==> src/rtl/store_pkg.sv <==
// Shared definitions for the store read-modify-write path.
package store_pkg;

    localparam int unsigned XLEN  = 32;
    localparam int unsigned CNT_W = 8;

    localparam logic [2:0] FUNCT3_SB = 3'b000;
    localparam logic [2:0] FUNCT3_SH = 3'b001;
    localparam logic [2:0] FUNCT3_SW = 3'b010;

    typedef enum logic [2:0] {
        ST_IDLE  = 3'd0,
        ST_CHECK = 3'd1,
        ST_READ  = 3'd2,
        ST_WRITE = 3'd3,
        ST_DONE  = 3'd4,
        ST_FAULT = 3'd5
    } state_e;

    // Latched store request; only the byte offset of the address is kept,
    // the word part goes straight into the memory address register.
    typedef struct packed {
        logic [2:0]      funct3;
        logic [1:0]      addr_lo;
        logic [XLEN-1:0] data;
    } store_req_t;

    // Legal funct3 with natural alignment for its access size.
    function automatic logic is_legal(input logic [2:0] funct3,
                                      input logic [1:0] addr_lo);
        logic ok;
        ok = 1'b0;
        case (funct3)
            FUNCT3_SB: ok = 1'b1;
            FUNCT3_SH: ok = ~addr_lo[0];
            FUNCT3_SW: ok = (addr_lo == 2'b00);
            default:   ok = 1'b0;
        endcase
        return ok;
    endfunction

endpackage

==> src/rtl/store_lane_merge.sv <==
// Combinational lane merge: drops a new byte/halfword/word into an old word.
//   old_word : word read back from memory
//   new_data : rs2 value (low byte/halfword used for sb/sh)
//   funct3   : store size
//   addr_lo  : byte offset within the word
//   merged_c : word to write back
module store_lane_merge
    import store_pkg::*;
(
    input  logic [XLEN-1:0] old_word,
    input  logic [XLEN-1:0] new_data,
    input  logic [2:0]      funct3,
    input  logic [1:0]      addr_lo,
    output logic [XLEN-1:0] merged_c
);

    always_comb begin
        merged_c = old_word;
        case (funct3)
            FUNCT3_SB: merged_c[{addr_lo, 3'b000} +: 8]     = new_data[7:0];
            FUNCT3_SH: merged_c[{addr_lo[1], 4'b0000} +: 16] = new_data[15:0];
            FUNCT3_SW: merged_c = new_data;
            default:   merged_c = old_word;
        endcase
    end

endmodule

==> src/rtl/store_rmw_unit.sv <==
// Store unit for a word-only data memory: sb/sh become read-modify-write,
// sw is a single write. Misalignment, illegal funct3 and memory timeouts
// abort the store with a one-cycle st_fault pulse.
//   st_*  : request from execute (valid/ready), done/fault pulses
//   mem_* : word memory port, rd/wr requests held until mem_ack
module store_rmw_unit
    import store_pkg::*;
#(
    parameter int unsigned TIMEOUT = 16
)
(
    input  logic            clk,
    input  logic            rst_n,
    input  logic            st_valid,
    output logic            st_ready,
    input  logic [2:0]      st_funct3,
    input  logic [XLEN-1:0] st_addr,
    input  logic [XLEN-1:0] st_data,
    output logic            st_done,
    output logic            st_fault,
    output logic [XLEN-1:0] mem_addr,
    output logic            mem_rd_en,
    output logic            mem_wr_en,
    output logic [XLEN-1:0] mem_wdata,
    input  logic [XLEN-1:0] mem_rdata,
    input  logic            mem_ack
);

    state_e          state_q;
    state_e          state_d;
    store_req_t      req_q;
    logic [CNT_W-1:0] cnt_q;
    logic [CNT_W-1:0] cnt_d;
    logic [XLEN-1:0] wdata_d;
    logic [XLEN-1:0] merged_c;
    logic            load_req;
    logic            legal_c;
    logic            timeout_c;

    assign legal_c   = is_legal(req_q.funct3, req_q.addr_lo);
    assign timeout_c = (cnt_q == CNT_W'(TIMEOUT - 1));

    // Merge uses the read data directly; it is only consumed in the ack cycle.
    store_lane_merge u_merge (
        .old_word (mem_rdata),
        .new_data (req_q.data),
        .funct3   (req_q.funct3),
        .addr_lo  (req_q.addr_lo),
        .merged_c (merged_c)
    );

    // Next-state, timeout counter and write-data selection.
    always_comb begin
        state_d  = state_q;
        cnt_d    = cnt_q;
        wdata_d  = mem_wdata;
        load_req = 1'b0;
        case (state_q)
            ST_IDLE: begin
                if (st_valid) begin
                    load_req = 1'b1;
                    state_d  = ST_CHECK;
                end
            end
            ST_CHECK: begin
                cnt_d = '0;
                if (!legal_c) begin
                    state_d = ST_FAULT;
                end else if (req_q.funct3 == FUNCT3_SW) begin
                    wdata_d = req_q.data;
                    state_d = ST_WRITE;
                end else begin
                    state_d = ST_READ;
                end
            end
            ST_READ: begin
                if (mem_ack) begin
                    wdata_d = merged_c;
                    cnt_d   = '0;
                    state_d = ST_WRITE;
                end else if (timeout_c) begin
                    state_d = ST_FAULT;
                end else begin
                    cnt_d = cnt_q + CNT_W'(1);
                end
            end
            ST_WRITE: begin
                if (mem_ack) begin
                    state_d = ST_DONE;
                end else if (timeout_c) begin
                    state_d = ST_FAULT;
                end else begin
                    cnt_d = cnt_q + CNT_W'(1);
                end
            end
            ST_DONE:  state_d = ST_IDLE;
            ST_FAULT: state_d = ST_IDLE;
            default:  state_d = ST_IDLE;
        endcase
    end

    // State, counter and request registers.
    always_ff @(posedge clk or negedge rst_n) begin
        if (!rst_n) begin
            state_q <= ST_IDLE;
            cnt_q   <= '0;
            req_q   <= '0;
        end else begin
            state_q <= state_d;
            cnt_q   <= cnt_d;
            if (load_req) begin
                req_q.funct3  <= st_funct3;
                req_q.addr_lo <= st_addr[1:0];
                req_q.data    <= st_data;
            end
        end
    end

    // Outputs are registered copies of the next-state decode, so they line
    // up with the state and reset asynchronously with it.
    always_ff @(posedge clk or negedge rst_n) begin
        if (!rst_n) begin
            st_ready  <= 1'b1;
            st_done   <= 1'b0;
            st_fault  <= 1'b0;
            mem_rd_en <= 1'b0;
            mem_wr_en <= 1'b0;
            mem_addr  <= '0;
            mem_wdata <= '0;
        end else begin
            st_ready  <= (state_d == ST_IDLE);
            st_done   <= (state_d == ST_DONE);
            st_fault  <= (state_d == ST_FAULT);
            mem_rd_en <= (state_d == ST_READ);
            mem_wr_en <= (state_d == ST_WRITE);
            mem_wdata <= wdata_d;
            if (load_req) begin
                mem_addr <= {st_addr[XLEN-1:2], 2'b00};
            end
        end
    end

endmodule

==> config.mk <==
export PLATFORM = asap7
export DESIGN_NAME = store_rmw_unit
export DESIGN_NICKNAME = d
export VERILOG_FILES = /design/src/rtl/store_pkg.sv /design/src/rtl/store_lane_merge.sv /design/src/rtl/store_rmw_unit.sv
export SDC_FILE = /design/constraint.sdc
export NUM_CORES = 1
export LEC_CHECK = 0
export BUFFER_PORTS_ARGS = -buffer_cell BUFx3_ASAP7_75t_R
export CAP_MARGIN = 40
export CORE_MARGIN = 1.5
export CORE_UTILIZATION = 40
export CORNER = TC
export CTS_CLUSTER_DIAMETER = 30
export CTS_CLUSTER_SIZE = 24
export DETAILED_ROUTE_END_ITERATION = 8
export PLACE_DENSITY = 0.65
export SYNTH_ARGS = -nofsm -noshare
export SYNTH_HDL_FRONTEND = slang
export SYNTH_SLANG_ARGS = --single-unit
==> constraint.sdc <==
# times in ps, capacitances in fF
create_clock -name clk -period 368 [get_ports clk]
set_clock_uncertainty 5 [all_clocks]
set_input_delay 18.4 -clock clk [delete_from_list [all_inputs] [get_ports clk]]
set_output_delay 18.4 -clock clk [all_outputs]
set_load 3 [all_outputs]
Word-level counts from Yosys, hierarchy flattened --
Index checks and enable logic that the tools add are counted.
Cells by class: add/subtract/negate cells 3, equality and inequality tests 14, shift operators 4, muxes and demuxes 21, bitwise gates (word level) 1, reduce and logical (&&, ||, !) cells 8
Operators by type and width (number):
- 32-bit two-way mux | 3
- 32-bit case mux with 3 select lines | 1
- 32-bit bitwise mux | 2
- 32-bit case mux with 2 select lines | 1
- 16-bit by 7-bit variable shift with 32-bit output, first input constant | 1
- 8-bit by 7-bit variable shift with 32-bit output, first input constant | 1
- 16-bit by 7-bit variable part select with 32-bit output | 1
- 8-bit by 7-bit variable part select with 32-bit output | 1
- 8-bit two-way mux | 3
- 8-bit case mux with 3 select lines | 1
- 3-bit by 2-bit == test with 1-bit output, second input constant | 5
- 3-bit two-way mux | 5
- 5-bit negation with 7-bit output | 2
- 3-bit case mux with 4 select lines | 1
- 3-bit logical NOT | 3
- 8-bit by 1-bit adder with 8-bit output, second input constant | 1
- 8-bit by 4-bit == test with 1-bit output, second input constant | 1
- 2-bit inequality test, second input constant | 4
- 3-bit by 1-bit == test with 1-bit output, second input constant | 2
- 3-bit == test, second input constant | 2
- 4-bit AND reduction | 1
- 1-bit two-way mux | 3
- 1-bit case mux with 3 select lines | 1
- 3-bit nonzero test | 1
- 4 further kinds | 4
Storage, ports and cells: bits in registers 115, bits of input ports 103, output and inout port bits 69, word-level logic and storage cells 63

Longest topological paths before layout --
word-level depth 6, mapped depth 8

By module --
From an unflattened synthesis, not the netlist that was laid out.
Unflattened totals: cells, all modules 678, area, all modules 92.933 um^2
By module, submodules not included:
- store_rmw_unit | times used 1, cells an instance 597, area an instance 83.004 um^2
- store_lane_merge | times used 1, cells an instance 81, area an instance 9.929 um^2

Worst setup path before layout --
OpenSTA, ideal clock, no wires.
path type register to register, start point reg state_q[2], end point reg mem_wdata[0], library setup time 23.5 ps, data arrival time 254.9 ps, setup slack 84.6 ps, cell stages (with the launch flop) 8, buffers on the path 2, clock period less this slack 283.4 ps, cells stage by stage DFFASRHQNx1 INVx1 OR3x1 BUFx6f BUFx12f OR4x1 OA211x2 AOI21x1
Between the ends: longest elaborated chain between the ends 3, elaborated cells on any way between the ends 8, classes of those cells 5 x eq/ne; 1 x mux; 2 x reduce/logical
RTL lines:
- from (decl) | line store_rmw_unit.sv:29 | state_e state_q;
- from (signal assigned) | line store_rmw_unit.sv:109 | state_q <= state_d;
- 3-bit by 1-bit == test with 1-bit output / 3-bit by 2-bit == test with 1-bit output (equally long branches) | line store_rmw_unit.sv:58 | case (state_q)
- 2-bit inequality test (no source line) / 2-bit nonzero test (equally long branches)
- 4-bit AND reduction (no source line)
- to (signal assigned) | line store_rmw_unit.sv:136 | mem_wdata <= wdata_d;
- to (decl) | line store_rmw_unit.sv:24 | output logic [XLEN-1:0] mem_wdata,
Several ways; a longest one is shown, not always the timed one. A chain may end at the register's enable or synchronous reset.

Final worst setup path --
start point reg state_q[2], end point reg mem_wdata[25]
The elaborated chain is that of the path after synthesis.

==> results.ini <==
[sta]
timing.final.crit_share_pct=94.5
tightest_slew_ps=219
tns_ps=0
drv_slew=0
rsz0062_at_grt=false
final-hold-violation-count=0
setup_viol=0
slew_headroom_pct=31.5
fmax_ghz=2.88
post-route-min-period_ps=348

[floorplan]
io_pins=172
design.core.area_sq_um=222
fp.dieH_microns=18.0
die_x_microns=18.0
die-area_sq_um=323
num_rows=55
start_util_pct=40.4

[final_layout]
nNetsFinal=1305
mostFrequentLayoutCell=BUFx2
final_cell_mix=BUFx2, BUFx3, DFFASRHQNx1, TIEHIx1, INVx1
antenna_cells=0
drive_above_1_share_pct=52.1
synthToLayoutAreaGrowth_pct=53.4
final_util_pct=61.9

[place]
numPortBuffers=169
gp_congestion=0.553
dp_hpwl_microns=1660

[power_and_ir_drop]
irDropWorstVdd_v=0.00596
power_leakage_nw=106
p_comb_share_pct=51.5
netSwitchingFraction_pct=39.1
power.net_switching_uw=939
internal_power_mw=1.46
p_per_area_nw_per_um2=17400
seq_power_share_pct=31.1
p_clk_share_pct=17.4

[cts]
cts_buffers=17
tritoncts=built
cts_root_buffer=BUFx4
cts_setup_buffers=0
clock_latency_ps=85
ctsHoldBuffers=208
cts_buffer_depth=2
htreeDepth=4
path_clk_slew_ps=15
numClockSinks=115
cts_resized=0

[critical_path]
cp-end-kind=flop
reg2regPathDepth=5
crit_path_top_delay_cell=DFFASRHQNx1
cp_max_fo=16
required_ps=424
r2r_end=mem_wdata[25]$_DFFE_PN0P_
crit_arrival_ps=404
slowest_delay_ps=82
r2r-start=state_q[2]$_DFF_PN0_
cp.depth=5
r2r_slack_ps=20
crit_type=flop to flop
crit_path_start_kind=flop
path_delay_family=simple AND/OR/NAND/NOR gates
critical_path.cell_chain=INVx1 -> OR3x1 -> NOR2x1 -> OA21x2 -> AOI22x1
worstPathBufferInverterCount=1

[logic_synthesis]
synthCells=631
ys_ff_latch=115
ys_warn_count=1
synth_area_leader_cell=DFFASRHQNx1
syn_avg_cell_area_sq_um=0.142
yosys-top-cells-area=DFFASRHQNx1, AO21x1, INVx1
syn-cell-area_sq_um=89.7
synth_cell_type_count=34
netlist.area_leader.share_pct=48.6
synth_seq_area_share_pct=48.6

[route]
drt-initial-drc-count=125
vias=8201
firstDrtPassIters=4
drc=0
ant_nets=0
drt-vias-per-instance=6.19
routed_wl_microns=2550
wl_per_cell_microns=1.92

[run_status]
status=finished clean

[hold_path]
hold_path_depth=6
hold_path_end=state_q[0]$_DFF_PN0_
hold_class=input pin to flop
min_from=st_valid

[global_route]
grt_pass1_wl_microns=3780
gr-total-overflow=0
grt_max_degree=89
first_global_vias=7397
track_usage_pct=9.21

[flow_run]
drv_cap=0

worst max-delay path by stage:
stage	slack (ps)	end	start
after floorplan	85	mem_wdata[0]$_DFFE_PN0P_	state_q[2]$_DFF_PN0_
after global placement	31	mem_wdata[26]$_DFFE_PN0P_	req_q[35]$_DFFE_PN0P_
after detailed placement	23	mem_wdata[26]$_DFFE_PN0P_	state_q[2]$_DFF_PN0_
after CTS	26	mem_wdata[25]$_DFFE_PN0P_	state_q[2]$_DFF_PN0_
after global routing	9	mem_wdata[23]$_DFFE_PN0P_	req_q[36]$_DFFE_PN0P_
final	20	mem_wdata[25]$_DFFE_PN0P_	state_q[2]$_DFF_PN0_
power groups by stage:
stage | Combinational, mW | Clock [mW] | Sequential [mW]
4_1_cts | 1.21 | 0.422 | 0.744
3_3_place_gp | 1.10 | 0 | 0.752
6_report | 1.23 | 0.418 | 0.745
2_1_floorplan | 0.871 | 0 | 0.714
3_5_place_dp | 1.10 | 0 | 0.752
5_1_grt | 1.29 | 0.434 | 0.756
worst register-to-register path: cells and delay by family (launching register included):
family / cells / stage delay [ps]
AO/OA/AOI/OAI: 2 / 70
buffers and inverters: 1 / 26
AND/OR/NAND/NOR: 2 / 145
flip-flops: 1 / 82
metrics by stage:
stage | power, mW | setup WS [ps] | area (sq um) | hold WS (ps) | instances
2_1_floorplan | 1.59 | 84.6 | 94.7 | -13.3 | 746
3_3_place_gp | 1.85 | 30.8 | 111 | 36.6 | 1002
3_5_place_dp | 1.85 | 23.4 | 111 | 36.7 | 1002
4_1_cts | 2.38 | 26.1 | 132 | -35.9 | 1242
5_1_grt | 2.48 | 8.53 | 138 | -0.271 | 1325
6_report | 2.40 | 20.2 | 138 | 2.62 | 1325
Yosys cell counts:
master / count
DFFASRHQNx1: 115
INVx1: 103
AO21x1: 81
AND2x2: 42
NOR2x1: 40
NAND2x1: 38
OA21x2: 32
BUFx2: 25
AOI22x1: 17
OR2x2: 16
OR3x1: 16
OR4x1: 16
OA222x2: 15
AOI21x1: 14
OA211x2: 13
BUFx6f: 8
OAI22x1: 7
AND3x1: 5
BUFx3: 4
OAI21x1: 4
AND4x1: 3
AO32x1: 3
NOR3x1: 2
OR5x1: 2
AO211x2: 1
BUFx12f: 1
INVx2: 1
INVx4: 1
NOR3x2: 1
OA221x2: 1
OA33x2: 1
TIEHIx1: 1
TIELOx1: 1
XOR2x2: 1
state kept, by name (all words and copies together) (netlist names):
register	flops
req_q	37
mem_wdata	32
mem_addr	30
cnt_q	8
state_q	3
mem_rd_en	1
mem_wr_en	1
st_done	1
st_fault	1
st_ready	1
layout make-up:
class / count / area, sq um
well taps: 110 / 3.21
inverters: 105 / 4.65
flip-flops and latches: 115 / 43.6
multi-input cells: 371 / 37.7
clock inverters: 12 / 1.57
fillers: 1134 / 84.6
tie cells: 117 / 5.12
clock buffers: 20 / 3.95
repair buffers: 475 / 37.7
logic make-up (layout without fill, tap and decap cells):
group	after synthesis	in the layout	synth area share, %
compound gates	189	189	23.5
simple gates	181	181	18.4
xor+xnor	1	1	0.179
buf+inv	143	612	9.20
flops	115	115	48.6
other cells	2	117	0.0976
metal layers:
layer	up-vias	wire length (microns)	track usage [%]
M4	125	268	3.52
M5	0	153	3.49
M2	4376	893	20.3
M6	0	0	0
M3	566	1230	18.0
M7	-	0	0
M1	3134	-	-
No activity file was read; power rests on OpenSTA's default activity.
